==> src/rtl/ddr_cmd_pkg.sv <==
// Shared types and instruction layout for the AXI-Stream DDR4 command sequencer.
// Field offsets past the fixed opcode/ap/half_bl bits depend on the width parameters.
package ddr_cmd_pkg;

    typedef enum logic [3:0] {
        OP_NOP  = 4'd0,
        OP_PRE  = 4'd1,
        OP_ACT  = 4'd2,
        OP_RD   = 4'd3,
        OP_WR   = 4'd4,
        OP_REF  = 4'd5,
        OP_ZQ   = 4'd6,
        OP_PREA = 4'd7,
        OP_WAIT = 4'd8
    } opcode_e;

    typedef enum logic [1:0] {
        ST_EMPTY,
        ST_ISSUE,
        ST_WAIT
    } state_e;

    localparam int OPCODE_LSB  = 0;
    localparam int AP_BIT      = 4;
    localparam int HALF_BL_BIT = 5;
    localparam int BANK_LSB    = 6;

    function automatic int bg_lsb(input int bank_w);
        return BANK_LSB + bank_w;
    endfunction

    function automatic int addr_lsb(input int bank_w, input int bg_w);
        return BANK_LSB + bank_w + bg_w;
    endfunction

endpackage

==> src/rtl/ddr_cmd_slot_dec.sv <==
// Combinational decode of one packed 32-bit instruction into command strobes,
// address fields, WAIT count and illegal-opcode flag.
module ddr_cmd_slot_dec
    import ddr_cmd_pkg::*;
#(
    parameter int BG_WIDTH   = 2,
    parameter int BANK_WIDTH = 2,
    parameter int COL_WIDTH  = 10,
    parameter int ROW_WIDTH  = 17,
    parameter int WAIT_WIDTH = 16
) (
    input  logic [31:0]           instr,
    output logic                  wr,
    output logic                  rd,
    output logic                  pre,
    output logic                  act,
    output logic                  refresh,
    output logic                  zq,
    output logic                  nop,
    output logic                  ap,
    output logic                  half_bl,
    output logic                  pall,
    output logic                  is_wait,
    output logic                  illegal,
    output logic [BG_WIDTH-1:0]   bg,
    output logic [BANK_WIDTH-1:0] bank,
    output logic [COL_WIDTH-1:0]  col,
    output logic [ROW_WIDTH-1:0]  row,
    output logic [WAIT_WIDTH-1:0] wait_n
);

    localparam int BG_LSB   = bg_lsb(BANK_WIDTH);
    localparam int ADDR_LSB = addr_lsb(BANK_WIDTH, BG_WIDTH);

    // Upper instruction bits beyond the address field are reserved.
    logic unused_bits;
    assign unused_bits = ^instr;

    assign bank   = instr[BANK_LSB +: BANK_WIDTH];
    assign bg     = instr[BG_LSB +: BG_WIDTH];
    assign row    = instr[ADDR_LSB +: ROW_WIDTH];
    assign col    = instr[ADDR_LSB +: COL_WIDTH];
    assign wait_n = instr[ADDR_LSB +: WAIT_WIDTH];

    always_comb begin
        wr      = 1'b0;
        rd      = 1'b0;
        pre     = 1'b0;
        act     = 1'b0;
        refresh = 1'b0;
        zq      = 1'b0;
        nop     = 1'b0;
        ap      = 1'b0;
        half_bl = 1'b0;
        pall    = 1'b0;
        is_wait = 1'b0;
        illegal = 1'b0;
        case (instr[OPCODE_LSB +: 4])
            OP_NOP:  nop = 1'b1;
            OP_PRE:  pre = 1'b1;
            OP_ACT:  act = 1'b1;
            OP_RD: begin
                rd      = 1'b1;
                ap      = instr[AP_BIT];
                half_bl = instr[HALF_BL_BIT];
            end
            OP_WR: begin
                wr      = 1'b1;
                ap      = instr[AP_BIT];
                half_bl = instr[HALF_BL_BIT];
            end
            OP_REF:  refresh = 1'b1;
            OP_ZQ:   zq = 1'b1;
            OP_PREA: begin
                pre  = 1'b1;
                pall = 1'b1;
            end
            OP_WAIT: begin
                nop     = 1'b1;
                is_wait = 1'b1;
            end
            default: begin
                nop     = 1'b1;
                illegal = 1'b1;
            end
        endcase
    end

endmodule

==> src/rtl/axis_ddr_cmd_seq.sv <==
// Accepts beats of packed DDR4 instructions on AXI-Stream and issues them one
// slot group per enabled cycle, with WAIT idle insertion, pause and status.
module axis_ddr_cmd_seq
    import ddr_cmd_pkg::*;
#(
    parameter int BG_WIDTH   = 2,
    parameter int BANK_WIDTH = 2,
    parameter int COL_WIDTH  = 10,
    parameter int ROW_WIDTH  = 17,
    parameter int AXIS_WIDTH = 512,
    parameter int SLOTS      = 4,
    parameter int WAIT_WIDTH = 16
) (
    input  logic                        clk,
    input  logic                        rst_n,
    input  logic [AXIS_WIDTH-1:0]       s_axis_tdata,
    input  logic                        s_axis_tvalid,
    input  logic                        s_axis_tlast,
    output logic                        s_axis_tready,
    input  logic                        issue_en,
    output logic [SLOTS-1:0]            ddr_write,
    output logic [SLOTS-1:0]            ddr_read,
    output logic [SLOTS-1:0]            ddr_pre,
    output logic [SLOTS-1:0]            ddr_act,
    output logic [SLOTS-1:0]            ddr_ref,
    output logic [SLOTS-1:0]            ddr_zq,
    output logic [SLOTS-1:0]            ddr_nop,
    output logic [SLOTS-1:0]            ddr_ap,
    output logic [SLOTS-1:0]            ddr_half_bl,
    output logic [SLOTS-1:0]            ddr_pall,
    output logic [SLOTS*BG_WIDTH-1:0]   ddr_bg,
    output logic [SLOTS*BANK_WIDTH-1:0] ddr_bank,
    output logic [SLOTS*COL_WIDTH-1:0]  ddr_col,
    output logic [SLOTS*ROW_WIDTH-1:0]  ddr_row,
    output logic                        busy,
    output logic                        seq_done,
    output logic                        err_illegal,
    output logic [31:0]                 cmd_count,
    output logic [3:0]                  latest_instr_id
);

    localparam int G  = AXIS_WIDTH / (32 * SLOTS);
    localparam int GW = (G > 1) ? $clog2(G) : 1;
    localparam logic [GW-1:0] G_LAST = GW'(G - 1);

    if (addr_lsb(BANK_WIDTH, BG_WIDTH) + ROW_WIDTH > 32) begin : g_chk_fields
        $error("instruction fields exceed 32 bits");
    end
    if (AXIS_WIDTH % (32 * SLOTS) != 0 || WAIT_WIDTH > ROW_WIDTH) begin : g_chk_widths
        $error("illegal AXIS_WIDTH / WAIT_WIDTH parameterisation");
    end

    state_e                  state_q, state_d;
    logic [AXIS_WIDTH-1:0]   beat_q;
    logic                    last_q;
    logic [GW-1:0]           g_q;
    logic [WAIT_WIDTH-1:0]   wait_q;
    logic                    wait_last_q;
    logic                    alive_q;
    logic                    done_pend_q;

    logic [31:0]             slot_instr [SLOTS];
    logic [SLOTS-1:0]        d_wr, d_rd, d_pre, d_act, d_ref, d_zq, d_nop, d_ap, d_hbl, d_pall;
    logic [SLOTS-1:0]        d_wait, d_illegal;
    logic [SLOTS*BG_WIDTH-1:0]   d_bg;
    logic [SLOTS*BANK_WIDTH-1:0] d_bank;
    logic [SLOTS*COL_WIDTH-1:0]  d_col;
    logic [SLOTS*ROW_WIDTH-1:0]  d_row;
    logic [WAIT_WIDTH-1:0]   d_wait_n [SLOTS];

    logic [WAIT_WIDTH-1:0]   grp_wait_n;
    logic                    grp_wait;
    logic [31:0]             grp_cmds;
    logic                    issue, last_grp, accept, wait_tick, wait_end;

    for (genvar i = 0; i < SLOTS; i++) begin : g_slot
        assign slot_instr[i] = beat_q[(int'(g_q) * SLOTS + i) * 32 +: 32];
        ddr_cmd_slot_dec #(
            .BG_WIDTH  (BG_WIDTH),
            .BANK_WIDTH(BANK_WIDTH),
            .COL_WIDTH (COL_WIDTH),
            .ROW_WIDTH (ROW_WIDTH),
            .WAIT_WIDTH(WAIT_WIDTH)
        ) u_dec (
            .instr  (slot_instr[i]),
            .wr     (d_wr[i]),
            .rd     (d_rd[i]),
            .pre    (d_pre[i]),
            .act    (d_act[i]),
            .refresh(d_ref[i]),
            .zq     (d_zq[i]),
            .nop    (d_nop[i]),
            .ap     (d_ap[i]),
            .half_bl(d_hbl[i]),
            .pall   (d_pall[i]),
            .is_wait(d_wait[i]),
            .illegal(d_illegal[i]),
            .bg     (d_bg[i*BG_WIDTH +: BG_WIDTH]),
            .bank   (d_bank[i*BANK_WIDTH +: BANK_WIDTH]),
            .col    (d_col[i*COL_WIDTH +: COL_WIDTH]),
            .row    (d_row[i*ROW_WIDTH +: ROW_WIDTH]),
            .wait_n (d_wait_n[i])
        );
    end

    // The highest-index WAIT in the group wins; NOP, WAIT and illegal slots are not counted.
    always_comb begin
        grp_wait_n = '0;
        grp_cmds   = '0;
        for (int i = 0; i < SLOTS; i++) begin
            if (d_wait[i]) grp_wait_n = d_wait_n[i];
            grp_cmds = grp_cmds + {31'd0, ~d_nop[i]};
        end
        grp_wait = (grp_wait_n != '0);
    end

    always_ff @(posedge clk or negedge rst_n) begin
        if (!rst_n) state_q <= ST_EMPTY;
        else        state_q <= state_d;
    end

    always_comb begin
        state_d = state_q;
        case (state_q)
            ST_EMPTY: if (accept) state_d = ST_ISSUE;
            ST_ISSUE: begin
                if (issue) begin
                    if (grp_wait)                 state_d = ST_WAIT;
                    else if (last_grp && !accept) state_d = ST_EMPTY;
                end
            end
            ST_WAIT:  if (wait_end) state_d = wait_last_q ? ST_EMPTY : ST_ISSUE;
            default:  state_d = ST_EMPTY;
        endcase
    end

    // Ready on the last group lets the next beat load in the same edge, so beats stream without a bubble.
    always_comb begin
        issue         = (state_q == ST_ISSUE) && issue_en;
        last_grp      = (g_q == G_LAST);
        wait_tick     = (state_q == ST_WAIT) && issue_en;
        wait_end      = wait_tick && (wait_q == WAIT_WIDTH'(1));
        s_axis_tready = alive_q && ((state_q == ST_EMPTY) || (issue && last_grp && !grp_wait));
        accept        = s_axis_tvalid && s_axis_tready;
        busy          = (state_q != ST_EMPTY);
    end

    always_ff @(posedge clk or negedge rst_n) begin
        if (!rst_n) begin
            beat_q      <= '0;
            last_q      <= 1'b0;
            g_q         <= '0;
            wait_q      <= '0;
            wait_last_q <= 1'b0;
            alive_q     <= 1'b0;
            done_pend_q <= 1'b0;
            seq_done    <= 1'b0;
        end else begin
            alive_q <= 1'b1;
            if (accept) begin
                beat_q <= s_axis_tdata;
                last_q <= s_axis_tlast;
                g_q    <= '0;
            end else if (issue && !last_grp) begin
                g_q <= g_q + GW'(1);
            end
            if (issue && grp_wait) begin
                wait_q      <= grp_wait_n;
                wait_last_q <= last_grp;
            end else if (wait_tick) begin
                wait_q <= wait_q - WAIT_WIDTH'(1);
            end
            done_pend_q <= last_q && ((issue && last_grp && !grp_wait) || (wait_end && wait_last_q));
            seq_done    <= done_pend_q;
        end
    end

    // Registered command bus: the decoded group when issuing, otherwise the idle pattern.
    always_ff @(posedge clk or negedge rst_n) begin
        if (!rst_n) begin
            {ddr_write, ddr_read, ddr_pre, ddr_act, ddr_ref} <= '0;
            {ddr_zq, ddr_nop, ddr_ap, ddr_half_bl, ddr_pall} <= '0;
            {ddr_bg, ddr_bank, ddr_col, ddr_row}             <= '0;
            err_illegal     <= 1'b0;
            cmd_count       <= '0;
            latest_instr_id <= '0;
        end else if (issue) begin
            {ddr_write, ddr_read, ddr_pre, ddr_act, ddr_ref} <= {d_wr, d_rd, d_pre, d_act, d_ref};
            {ddr_zq, ddr_nop, ddr_ap, ddr_half_bl, ddr_pall} <= {d_zq, d_nop, d_ap, d_hbl, d_pall};
            {ddr_bg, ddr_bank, ddr_col, ddr_row}             <= {d_bg, d_bank, d_col, d_row};
            cmd_count       <= cmd_count + grp_cmds;
            latest_instr_id <= slot_instr[0][3:0];
            if (|d_illegal) err_illegal <= 1'b1;
        end else begin
            {ddr_write, ddr_read, ddr_pre, ddr_act, ddr_ref} <= '0;
            {ddr_zq, ddr_ap, ddr_half_bl, ddr_pall}          <= '0;
            ddr_nop                                          <= '1;
            {ddr_bg, ddr_bank, ddr_col, ddr_row}             <= '0;
        end
    end

endmodule

==> config.mk <==
export PLATFORM = ihp-sg13g2
export DESIGN_NAME = axis_ddr_cmd_seq
export DESIGN_NICKNAME = d
export VERILOG_FILES = /design/src/rtl/ddr_cmd_pkg.sv /design/src/rtl/ddr_cmd_slot_dec.sv /design/src/rtl/axis_ddr_cmd_seq.sv
export SDC_FILE = /design/constraint.sdc
export NUM_CORES = 1
export LEC_CHECK = 0
export BUFFER_PORTS_ARGS = -buffer_cell sg13g2_buf_4
export CORE_MARGIN = 25
export CORE_UTILIZATION = 35
export DETAILED_ROUTE_END_ITERATION = 7
export PLACE_DENSITY = 0.59
export SYNTH_ARGS = -nofsm -noshare
export SYNTH_HDL_FRONTEND = slang
export SYNTH_SLANG_ARGS = --single-unit
==> constraint.sdc <==
create_clock -name clk -period 2.75 [get_ports clk]
set_clock_uncertainty 0.1 [all_clocks]
set_input_delay 0.4125 -clock clk [delete_from_list [all_inputs] [get_ports clk]]
set_output_delay 0.4125 -clock clk [all_outputs]
set_load 0.02 [all_outputs]
==> results of run 1 <==
logic make-up after synthesis:
| group | Yosys count | share of synthesized area |
|---|---|---|
| AOI/OAI and AO/OA | 524 | 0.0830 |
| xor gates and xnor gates | 47 | 0.0102 |
| buffers and inverters | 634 | 0.0869 |
| DFF | 618 | 0.451 |
| muxes | 125 | 0.0659 |
| other | 1 | 0.000108 |
| and+or+nand+nor | 2063 | 0.303 |
cells in the final DEF, fill, tap and decap left out, drive strengths merged, types with 50 or more instances in the layout:
| cell type | netlist | final |
|---|---|---|
| nor3 | 50 | 50 |
| mux4 | 108 | 108 |
| buf | 578 | 1828 |
| inv | 56 | 56 |
| nand3 | 883 | 883 |
| o21ai | 59 | 59 |
| nand4 | 877 | 877 |
| and2 | 68 | 68 |
| nor2 | 72 | 72 |
| dfrbpq | 618 | 618 |
| a22oi | 438 | 438 |
worst max-delay path, delay by kind of cell, from the launching register on:
kind | cells | cell delay, ns
buffers and inverters | 5 | 0.48
muxes | 2 | 0.39
AOI/OAI and AO/OA | 2 | 0.23
and+or+nand+nor | 5 | 1.03
DFF | 1 | 0.20
final cells by class:
cell class | instances | area [µm²]
fillers | 11200 | 104000
clock buffers | 98 | 4450
repair buffers | 1730 | 19700
inverters | 56 | 305
flip-flops and latches | 618 | 30300
tie cells | 1 | 7.26
multi-input cells | 2759 | 31100
sequential cells by signal (all words and copies together) (netlist names), 8 cells and up:
register   count
beat_q       432
ddr_row       68
cmd_count     32
wait_q        16
ddr_bank       8
ddr_bg         8
per-layer routing:
| metal | global-route usage | share of wire | wire length [µm] | vias to the layer above |
|---|---|---|---|---|
| Metal4 | 0.00743 | 0.057 | 12500 | 35 |
| Metal1 | - | - | - | 18900 |
| Metal5 | 0 | 0.0012 | 255 | - |
| Metal3 | 0.191 | 0.46 | 101000 | 1884 |
| Metal2 | 0.274 | 0.48 | 107000 | 18900 |
metrics by stage:
stage           util  area, µm²
5_1_grt        0.452      85800
6_report       0.452      85800
3_3_place_gp   0.424      80500
4_1_cts        0.450      85500
3_5_place_dp   0.424      80600
2_1_floorplan      -      67200
cell usage after synthesis, types with 3 or more instances:
cell | n | area share
and2_1 | 68 | 0.0092
a21o_1 | 8 | 0.0015
mux4_1 | 108 | 0.061
buf_4 | 75 | 0.016
xor2_1 | 25 | 0.0054
and4_1 | 3 | 0.00065
buf_2 | 28 | 0.0038
nor3_1 | 49 | 0.0066
buf_16 | 4 | 0.0027
a21oi_1 | 17 | 0.0023
dfrbpq_1 | 618 | 0.45
xnor2_1 | 22 | 0.0048
mux2_1 | 17 | 0.0046
or2_1 | 11 | 0.0015
nor4_2 | 9 | 0.0029
buf_1 | 435 | 0.047
nor2_1 | 72 | 0.0078
or3_1 | 6 | 0.0011
nor2b_1 | 3 | 0.00041
nand2b_1 | 8 | 0.0011
buf_8 | 36 | 0.013
nor4_1 | 10 | 0.0016
nand3b_1 | 16 | 0.0030
o21ai_1 | 59 | 0.0080
inv_1 | 56 | 0.0045
nand2_1 | 42 | 0.0045
nand3_1 | 883 | 0.12
and3_1 | 4 | 0.00076
a22oi_1 | 438 | 0.071
nand4_1 | 877 | 0.14
power groups by stage:
stage	clock network, mW	logic (mW)	registers [mW]
6_report	8.04	30.8	17.4
5_1_grt	8.44	33.2	17.6
4_1_cts	8.10	30.1	17.3
3_5_place_dp	0	29.1	17.4
3_3_place_gp	0	28.7	17.4
2_1_floorplan	0	19.3	17.0
final timing paths:
check / startpoint / endpoint / slack, ns / depth (start not counted)
min in group asynchronous: rst_n / beat_q[307]$_DFFE_PN0P_ / 0.38 / 2
hold reg to reg: done_pend_q$_DFF_PN0_ / seq_done$_DFF_PN0_ / 0.09 / 0
hold / removal: done_pend_q$_DFF_PN0_ / seq_done$_DFF_PN0_ / 0.09 / 0
setup / recovery: g_q[0]$_DFFE_PN0P_ / s_axis_tready / -0.48 / 14
max in group asynchronous: rst_n / beat_q[82]$_DFFE_PN0P_ / 1.44 / 5
setup reg to reg: g_q[0]$_DFFE_PN0P_ / cmd_count[16]$_DFFE_PN0P_ / -0.34 / 21
repair_timing:
item	CTS	global route
setup buffers	31	28
setup endpoints to repair	474	481
hold buffers	0	0
pin swaps	49	21
resized for setup	46	18
==> reports/qor_table.md, run 1 <==
| Stage | Quantity | Value |
|:---|:---|:---|
| outcome | Result of the run | finished with violations |
| outcome | Failing checks | fanout limit, setup timing |
| sta | Tightest Pin Transition | 0.451 ns |
| floorplan | Area enclosed by the die boundary | 238,000 µm² |
| synthesis | Number of warning messages in the yosys log | 1 |
| cells and area | Final Non-Filler Cells | 5,262 |
| global routing | GRT Overall Usage | 0.116 |
| synthesis | Register area share after synthesis | 0.451 |
| power and ir drop | Share of power burned in registers | 0.309 |
| sta | Worst hold-check slack | 0.0929 ns |
| setup path | Worst Setup Path Type | reg2out |
| sta | Rel. slew slack | 0.820 |
| power and ir drop | Switching portion of total power | 0.370 |
| drt | Via total after detailed routing | 39,700 |
| setup path | Kind of end point of the critical path | primary output |
| setup path | Required time of the critical path | 2.24 ns |
| synthesis | Mapped Nets | 4,529 |
| sta | Maximum clock frequency | 310 MHz |
| clock tree | Buffers from clock root to sink, at most | 3 |
| floorplan | Tapcells inserted | 0 |
| clock tree | Clock Pin Slew Worst Setup and Hold Paths | 0.03 ns |
| sta | Setup slack after layout | -0.476 ns |
| synthesis | Most used flip-flop cell after synthesis | dfrbpq_1 |
| setup path | Most used cell along the critical path | buf_8 |
| sta | Pins over their fanout limit | 1 |
| global routing | Number of global-route vias before repair | 38,700 |
| drt | Final antenna-violating net count | 0 |
| floorplan | Vertical die dimension | 488 µm |
| cells and area | Antenna cells | 0 |
| power and ir drop | Worst supply voltage drop on vdd | 20,100 µV |
| clock tree | TritonCTS clock tree | built |
| sta | Final period utilization | 1.17 |
| synthesis | Post-synthesis average cell area | 16.7 µm² |
| cells and area | Number of nets in the layout | 5,778 |
| global routing | Pin count of the biggest net entering global routing | 17 |
| setup path | Critical path's slowest cell | nor3_2 |
| placed design | Worst setup timing slack at the placement stage | -0.390 ns |
| power and ir drop | Combinational share of power | 0.548 |
| clock tree | Clock Latency Late Sink | 0.36 ns |
| floorplan | Width of the die | 488 µm |
| sta | Final setup fails | 476 |
| power and ir drop | Total Power | 56.3 mW |
| drt | Initial DRT Pass Iterations | 5 |
| floorplan | Core outline area | 190,000 µm² |
| synthesis | Flop and latch count out of synthesis | 618 |
| clock tree | H-tree lvl count | 4 |
| job | MaxCap Viol Count | 0 |
| sta | RSZ-0062 raised after global routing | yes |
| global routing | Global route total overflow | 0 |
| power and ir drop | Cell Pwr Density | 655 nW/µm² |
| power and ir drop | Internal Pwr Total | 35.4 mW |
| floorplan | Number of placement rows | 115 |
| drt | Final routed wire length divided by cell count | 42.0 µm |
| clock tree | CTS buffer count | 95 |
| placed design | Port Buffers | 640 |
| setup path | Delay of the slowest cell on the worst path | 0.25 ns |
| drt | Violation count after the first detailed-routing iteration | 3,029 |
| placed design | Placed instance count | 5,117 |
| drt | Via density per instance | 7.54 |
| drt | Total wire length after detailed routing | 221 mm |
| cells and area | Signed area change from the synthesized netlist to the final layout | 27.8% |
| cells and area | Fraction of layout cells with a size suffix above 1 | 0.194 |
| setup path | Crit-path max FO | 8 |
| sta | Total negative slack | -94.00 ns |
| floorplan | Initial Utilization | 0.353 |
| setup path | Crit path DAT | 2.71 ns |
| placed design | Estimated wirelength of the detail-placed design | 179 mm |
| sta | Final-report hold violation count | 0 |
| power and ir drop | Clock network power share | 0.143 |
| drt | Number of remaining DRC errors | 0 |
| clock tree | Sinks on Clock Net | 618 |
| synthesis | Post-Synthesis Cells | 4,012 |
| setup path | Cell-by-cell trace of the critical path | buf_8 > buf_16 > mux4_1 > nor3_2 > nand2_2 > buf_8 > mux2_1 > o21ai_1 > nand4_1 > or4_1 > buf_4 > o21ai_1 > and2_2 > buf_8 |
| clock tree | Root cell of the clock tree | buf_16 |
| setup path | Kind of launch point of the worst setup path | flip-flop |
| sta | Post-route minimum period | 3.23 ns |
| power and ir drop | Leak pwr | 7140 nW |
| synthesis | Post-synthesis instance area | 67,200 µm² |
| placed design | Routability congestion estimate | 0.581 |
| global routing | Global-route wire length before repair | 316 mm |
| power and ir drop | Net load switching power | 20.8 mW |
| global routing | Initial antenna violation count | 0 |
| worst hold path | Type of the most critical hold path | reg2reg |
| synthesis | Cell variety after synth | 35 |
| floorplan | I/O pin total | 721 |
| sta | Max-slew violations | 0 |
Power figures use the tool's default switching activity.
==> run 2: changes to the inputs <==
--- a/config.mk
+++ b/config.mk
@@ -9,7 +9,7 @@
 export CORE_MARGIN = 25
 export CORE_UTILIZATION = 35
 export DETAILED_ROUTE_END_ITERATION = 7
-export PLACE_DENSITY = 0.59
+export PLACE_DENSITY = 0.57
 export SYNTH_ARGS = -nofsm -noshare
 export SYNTH_HDL_FRONTEND = slang
 export SYNTH_SLANG_ARGS = --single-unit
==> constraint.sdc (replaced) <==
create_clock -name clk -period 3.5 [get_ports clk]
set_clock_uncertainty 0.1 [all_clocks]
set_input_delay 0.525 -clock clk [delete_from_list [all_inputs] [get_ports clk]]
set_output_delay 0.525 -clock clk [all_outputs]
set_load 0.1 [all_outputs]
==> run 2 against run 1 <==
Against the previous run: the flow finishes with violations (fanout limit); via count down 2.4%; power down 22%; setup slack better by 0.60 ns; register-to-register slack better by 0.48 ns; clock power down 22%; count of clock-buffer cells in the layout unchanged; sequential share of layout area up 0.91 points; global-route usage down 0.20 points; die area unchanged.
==> reports/qor_table.md, run 2 (synthesized netlist as in run 1, its figures left out) <==
| Stage | Quantity | Value | vs previous |
|:---|:---|:---|:---|
| setup path | Most used cell along the critical path | buf_8 |  |
| power and ir drop | Cell Pwr Density | 522 nW/µm² | -20% |
| sta | Max-slew violations | 0 | unchanged |
| setup path | Kind of end point of the critical path | primary output |  |
| setup path | Kind of launch point of the worst setup path | flip-flop |  |
| setup path | Delay of the slowest cell on the worst path | 0.32 ns | +0.07 ns |
| global routing | Number of global-route vias before repair | 38,300 | -0.85% |
| placed design | Estimated wirelength of the detail-placed design | 175 mm | -2.4% |
| sta | Setup slack after layout | 0.122 ns | +0.599 ns |
| clock tree | Clock Latency Late Sink | 0.36 ns | about the same |
| clock tree | Root cell of the clock tree | buf_16 |  |
| power and ir drop | Leak pwr | 7220 nW | +1.2% |
| sta | Maximum clock frequency | 296 MHz |  |
| cells and area | Final design instance area without fill | 83,700 µm² | -2.5% |
| setup path | Worst reg2reg endpoint | beat_q[457]$_DFFE_PN0P_ |  |
| cells and area | Number of nets in the layout | 5,631 | -2.5% |
| setup path | Required time of the critical path | 2.87 ns | +0.63 ns |
| placed design | Placed cell areas | 77,900 µm² | -3.3% |
| clock tree | H-tree lvl count | 4 | unchanged |
| power and ir drop | Worst supply voltage drop on vdd | 21,800 µV | +8.2% |
| setup path | Worst Setup Path Type | reg2out |  |
| floorplan | Tapcells inserted | 0 | unchanged |
| sta | Final setup fails | 0 | -100% |
| clock tree | Sinks on Clock Net | 618 | unchanged |
| drt | Routed wl Metal3 | 102 mm | +0.20% |
| clock tree | CTS buffer count | 95 | unchanged |
| sta | Worst hold-check slack | 0.0890 ns | -0.00392 ns |
| setup path | Last element of the critical path | s_axis_tready |  |
| setup path | Minimum setup slack among reg-to-reg paths | 0.14 ns | +0.48 ns |
| cells and area | Commonest cells after routing, fill and taps aside | nand3_1, nand4_1, buf_1 |  |
| clock tree | Buffers from clock root to sink, at most | 3 | unchanged |
| global routing | GRT Overall Usage | 0.114 | -0.00196 |
| setup path | Crit-path max FO | 8 | unchanged |
| worst hold path | Type of the most critical hold path | reg2reg |  |
| clock tree | TritonCTS clock tree | built |  |
| drt | Number of remaining DRC errors | 0 | unchanged |
| setup path | Cell-by-cell trace of the critical path | buf_8 > buf_8 > buf_2 > buf_8 > buf_4 > mux4_1 > nor3_2 > a21oi_1 > o21ai_1 > nand4_1 > or4_1 > o21ai_1 > and2_2 > buf_16 |  |
| setup path | Crit path DAT | 2.75 ns | +0.04 ns |
| outcome | Result of the run | finished with violations |  |
| clock tree | Clock Pin Slew Worst Setup and Hold Paths | 0.03 ns | about the same |
| cells and area | Max reg flops | 432 | unchanged |
| setup path | Crit path from | g_q[0]$_DFFE_PN0P_ |  |
| cells and area | Antenna cells | 0 | unchanged |
| sta | RSZ-0062 raised after global routing | yes |  |
| floorplan | I/O pin total | 721 | unchanged |
| floorplan | Vertical die dimension | 488 µm | unchanged |
| placed design | Routability congestion estimate | 0.584 | +0.36% |
| sta | Post-route minimum period | 3.38 ns |  |
| drt | Via total after detailed routing | 38,700 | -2.4% |
| drt | Via density per instance | 7.57 | +0.41% |
| floorplan | Initial Utilization | 0.353 | unchanged |
| global routing | Busiest layer in global routing | Metal2 |  |
| placed design | Port Buffers | 640 | unchanged |
| sta | Rel. slew slack | 0.745 | -0.0751 |
| cells and area | Most common cell after layout, fill and taps aside | nand3_1 |  |
| floorplan | Core outline area | 190,000 µm² | unchanged |
| cells and area | Biggest register | beat_q |  |
| sta | Tightest Pin Transition | 0.639 ns | +0.188 ns |
| floorplan | Area enclosed by the die boundary | 238,000 µm² | unchanged |
| drt | Total wire length after detailed routing | 217 mm | -1.6% |
| setup path | Worst r2r src | g_q[0]$_DFFE_PN0P_ |  |
| power and ir drop | Total Power | 43.7 mW | -22% |
| outcome | Failing checks | fanout limit |  |
| cells and area | Signed area change from the synthesized netlist to the final layout | 24.6% |  |
| global routing | Metal4 Usage GRT | 0.00631 | -0.00112 |
| floorplan | Width of the die | 488 µm | unchanged |
| sta | Final-report hold violation count | 0 | unchanged |
| sta | Pins over their fanout limit | 1 | unchanged |
| drt | Violation count after the first detailed-routing iteration | 3,254 | +7.4% |
| global routing | Global route total overflow | 0 | unchanged |
| drt | Final antenna-violating net count | 0 | unchanged |
| cells and area | Fraction of layout cells with a size suffix above 1 | 0.181 | -0.0124 |
| setup path | Path depth of the worst reg2reg path | 24 | +14% |
| drt | Final routed wire length divided by cell count | 42.5 µm | +1.2% |
| drt | Amount of wire on Metal4 after detailed routing | 10.1 mm | -19% |
| global routing | Global routing usage on Metal2 | 0.267 | -0.00678 |
| placed design | Worst setup timing slack at the placement stage | -0.0301 ns | +0.359 ns |
| global routing | Initial antenna violation count | 1 | +1 |
| job | MaxCap Viol Count | 0 | unchanged |
| global routing | Global-route wire length before repair | 311 mm | -1.6% |
| setup path | Critical path's slowest cell | mux4_1 |  |
| drt | Initial DRT Pass Iterations | 7 | +2 |
| global routing | GRT Metal3 Usage | 0.190 | -0.000716 |
| floorplan | Number of placement rows | 115 | unchanged |
| global routing | Pin count of the biggest net entering global routing | 17 | unchanged |
| drt | WL Metal2 | 105 mm | -1.2% |
| sta | Final period utilization | 0.965 |  |
run 2: cell count changes in the layout (fill, tap and decap cells not counted), sizes merged:
cell,delta
buf,-147
run 2: worst min path at each step:
stage               cells past startpoint  slack (ns)                 end                  start
finish                                  0        0.09  seq_done$_DFF_PN0_  done_pend_q$_DFF_PN0_
global route                            0        0.09  seq_done$_DFF_PN0_  done_pend_q$_DFF_PN0_
CTS                                     0        0.09  seq_done$_DFF_PN0_  done_pend_q$_DFF_PN0_
global placement                        0        0.08  seq_done$_DFF_PN0_  done_pend_q$_DFF_PN0_
detailed placement                      0        0.09  seq_done$_DFF_PN0_  done_pend_q$_DFF_PN0_
floorplan                               0        0.08  seq_done$_DFF_PN0_  done_pend_q$_DFF_PN0_
run 2: power breakdown:
group | switching, mW | total, mW | internal (mW)
Combinational | 14.1 | 23.7 | 9.56
Sequential | 1.37 | 13.7 | 12.3
Clock | 2.22 | 6.29 | 4.07
run 2: final cells by class:
cell class | instances | area [µm²]
fillers | 11300 | 106000
multi-input cells | 2759 | 31100
clock buffers | 98 | 4450
flip-flops and latches | 618 | 30300
tie cells | 1 | 7.26
inverters | 56 | 305
repair buffers | 1583 | 17500
run 2: metrics by stage:
step                      instances  setup TNS [ns]   util
after detailed placement       4969          -0.174  0.410
after global routing           5115           -3.42  0.440
after CTS                      5104               0  0.436
after global placement         4968               0  0.410
after floorplan                4012               0      -
final                          5115               0  0.440
run 2: worst max-delay path: cells and delay by family, from the launching register on:
kind            cells  cell delay, ns
buf+inv             6            0.67
flops               1            0.27
compound gates      3            0.35
mux                 1            0.32
simple gates        4            0.78
run 2: per-layer routing:
layer   vias up  share of wire
Metal1    18600              -
Metal2    18700           0.48
Metal3     1424           0.47
Metal4       20          0.047
Metal5        -        0.00094
run 2: repair_timing:
action                                  CTS  global route
hold buffers                              0             0
pin swaps                                 9            79
endpoints found under the setup margin    8           398
setup buffers                            37            11
resized for setup                        37           139
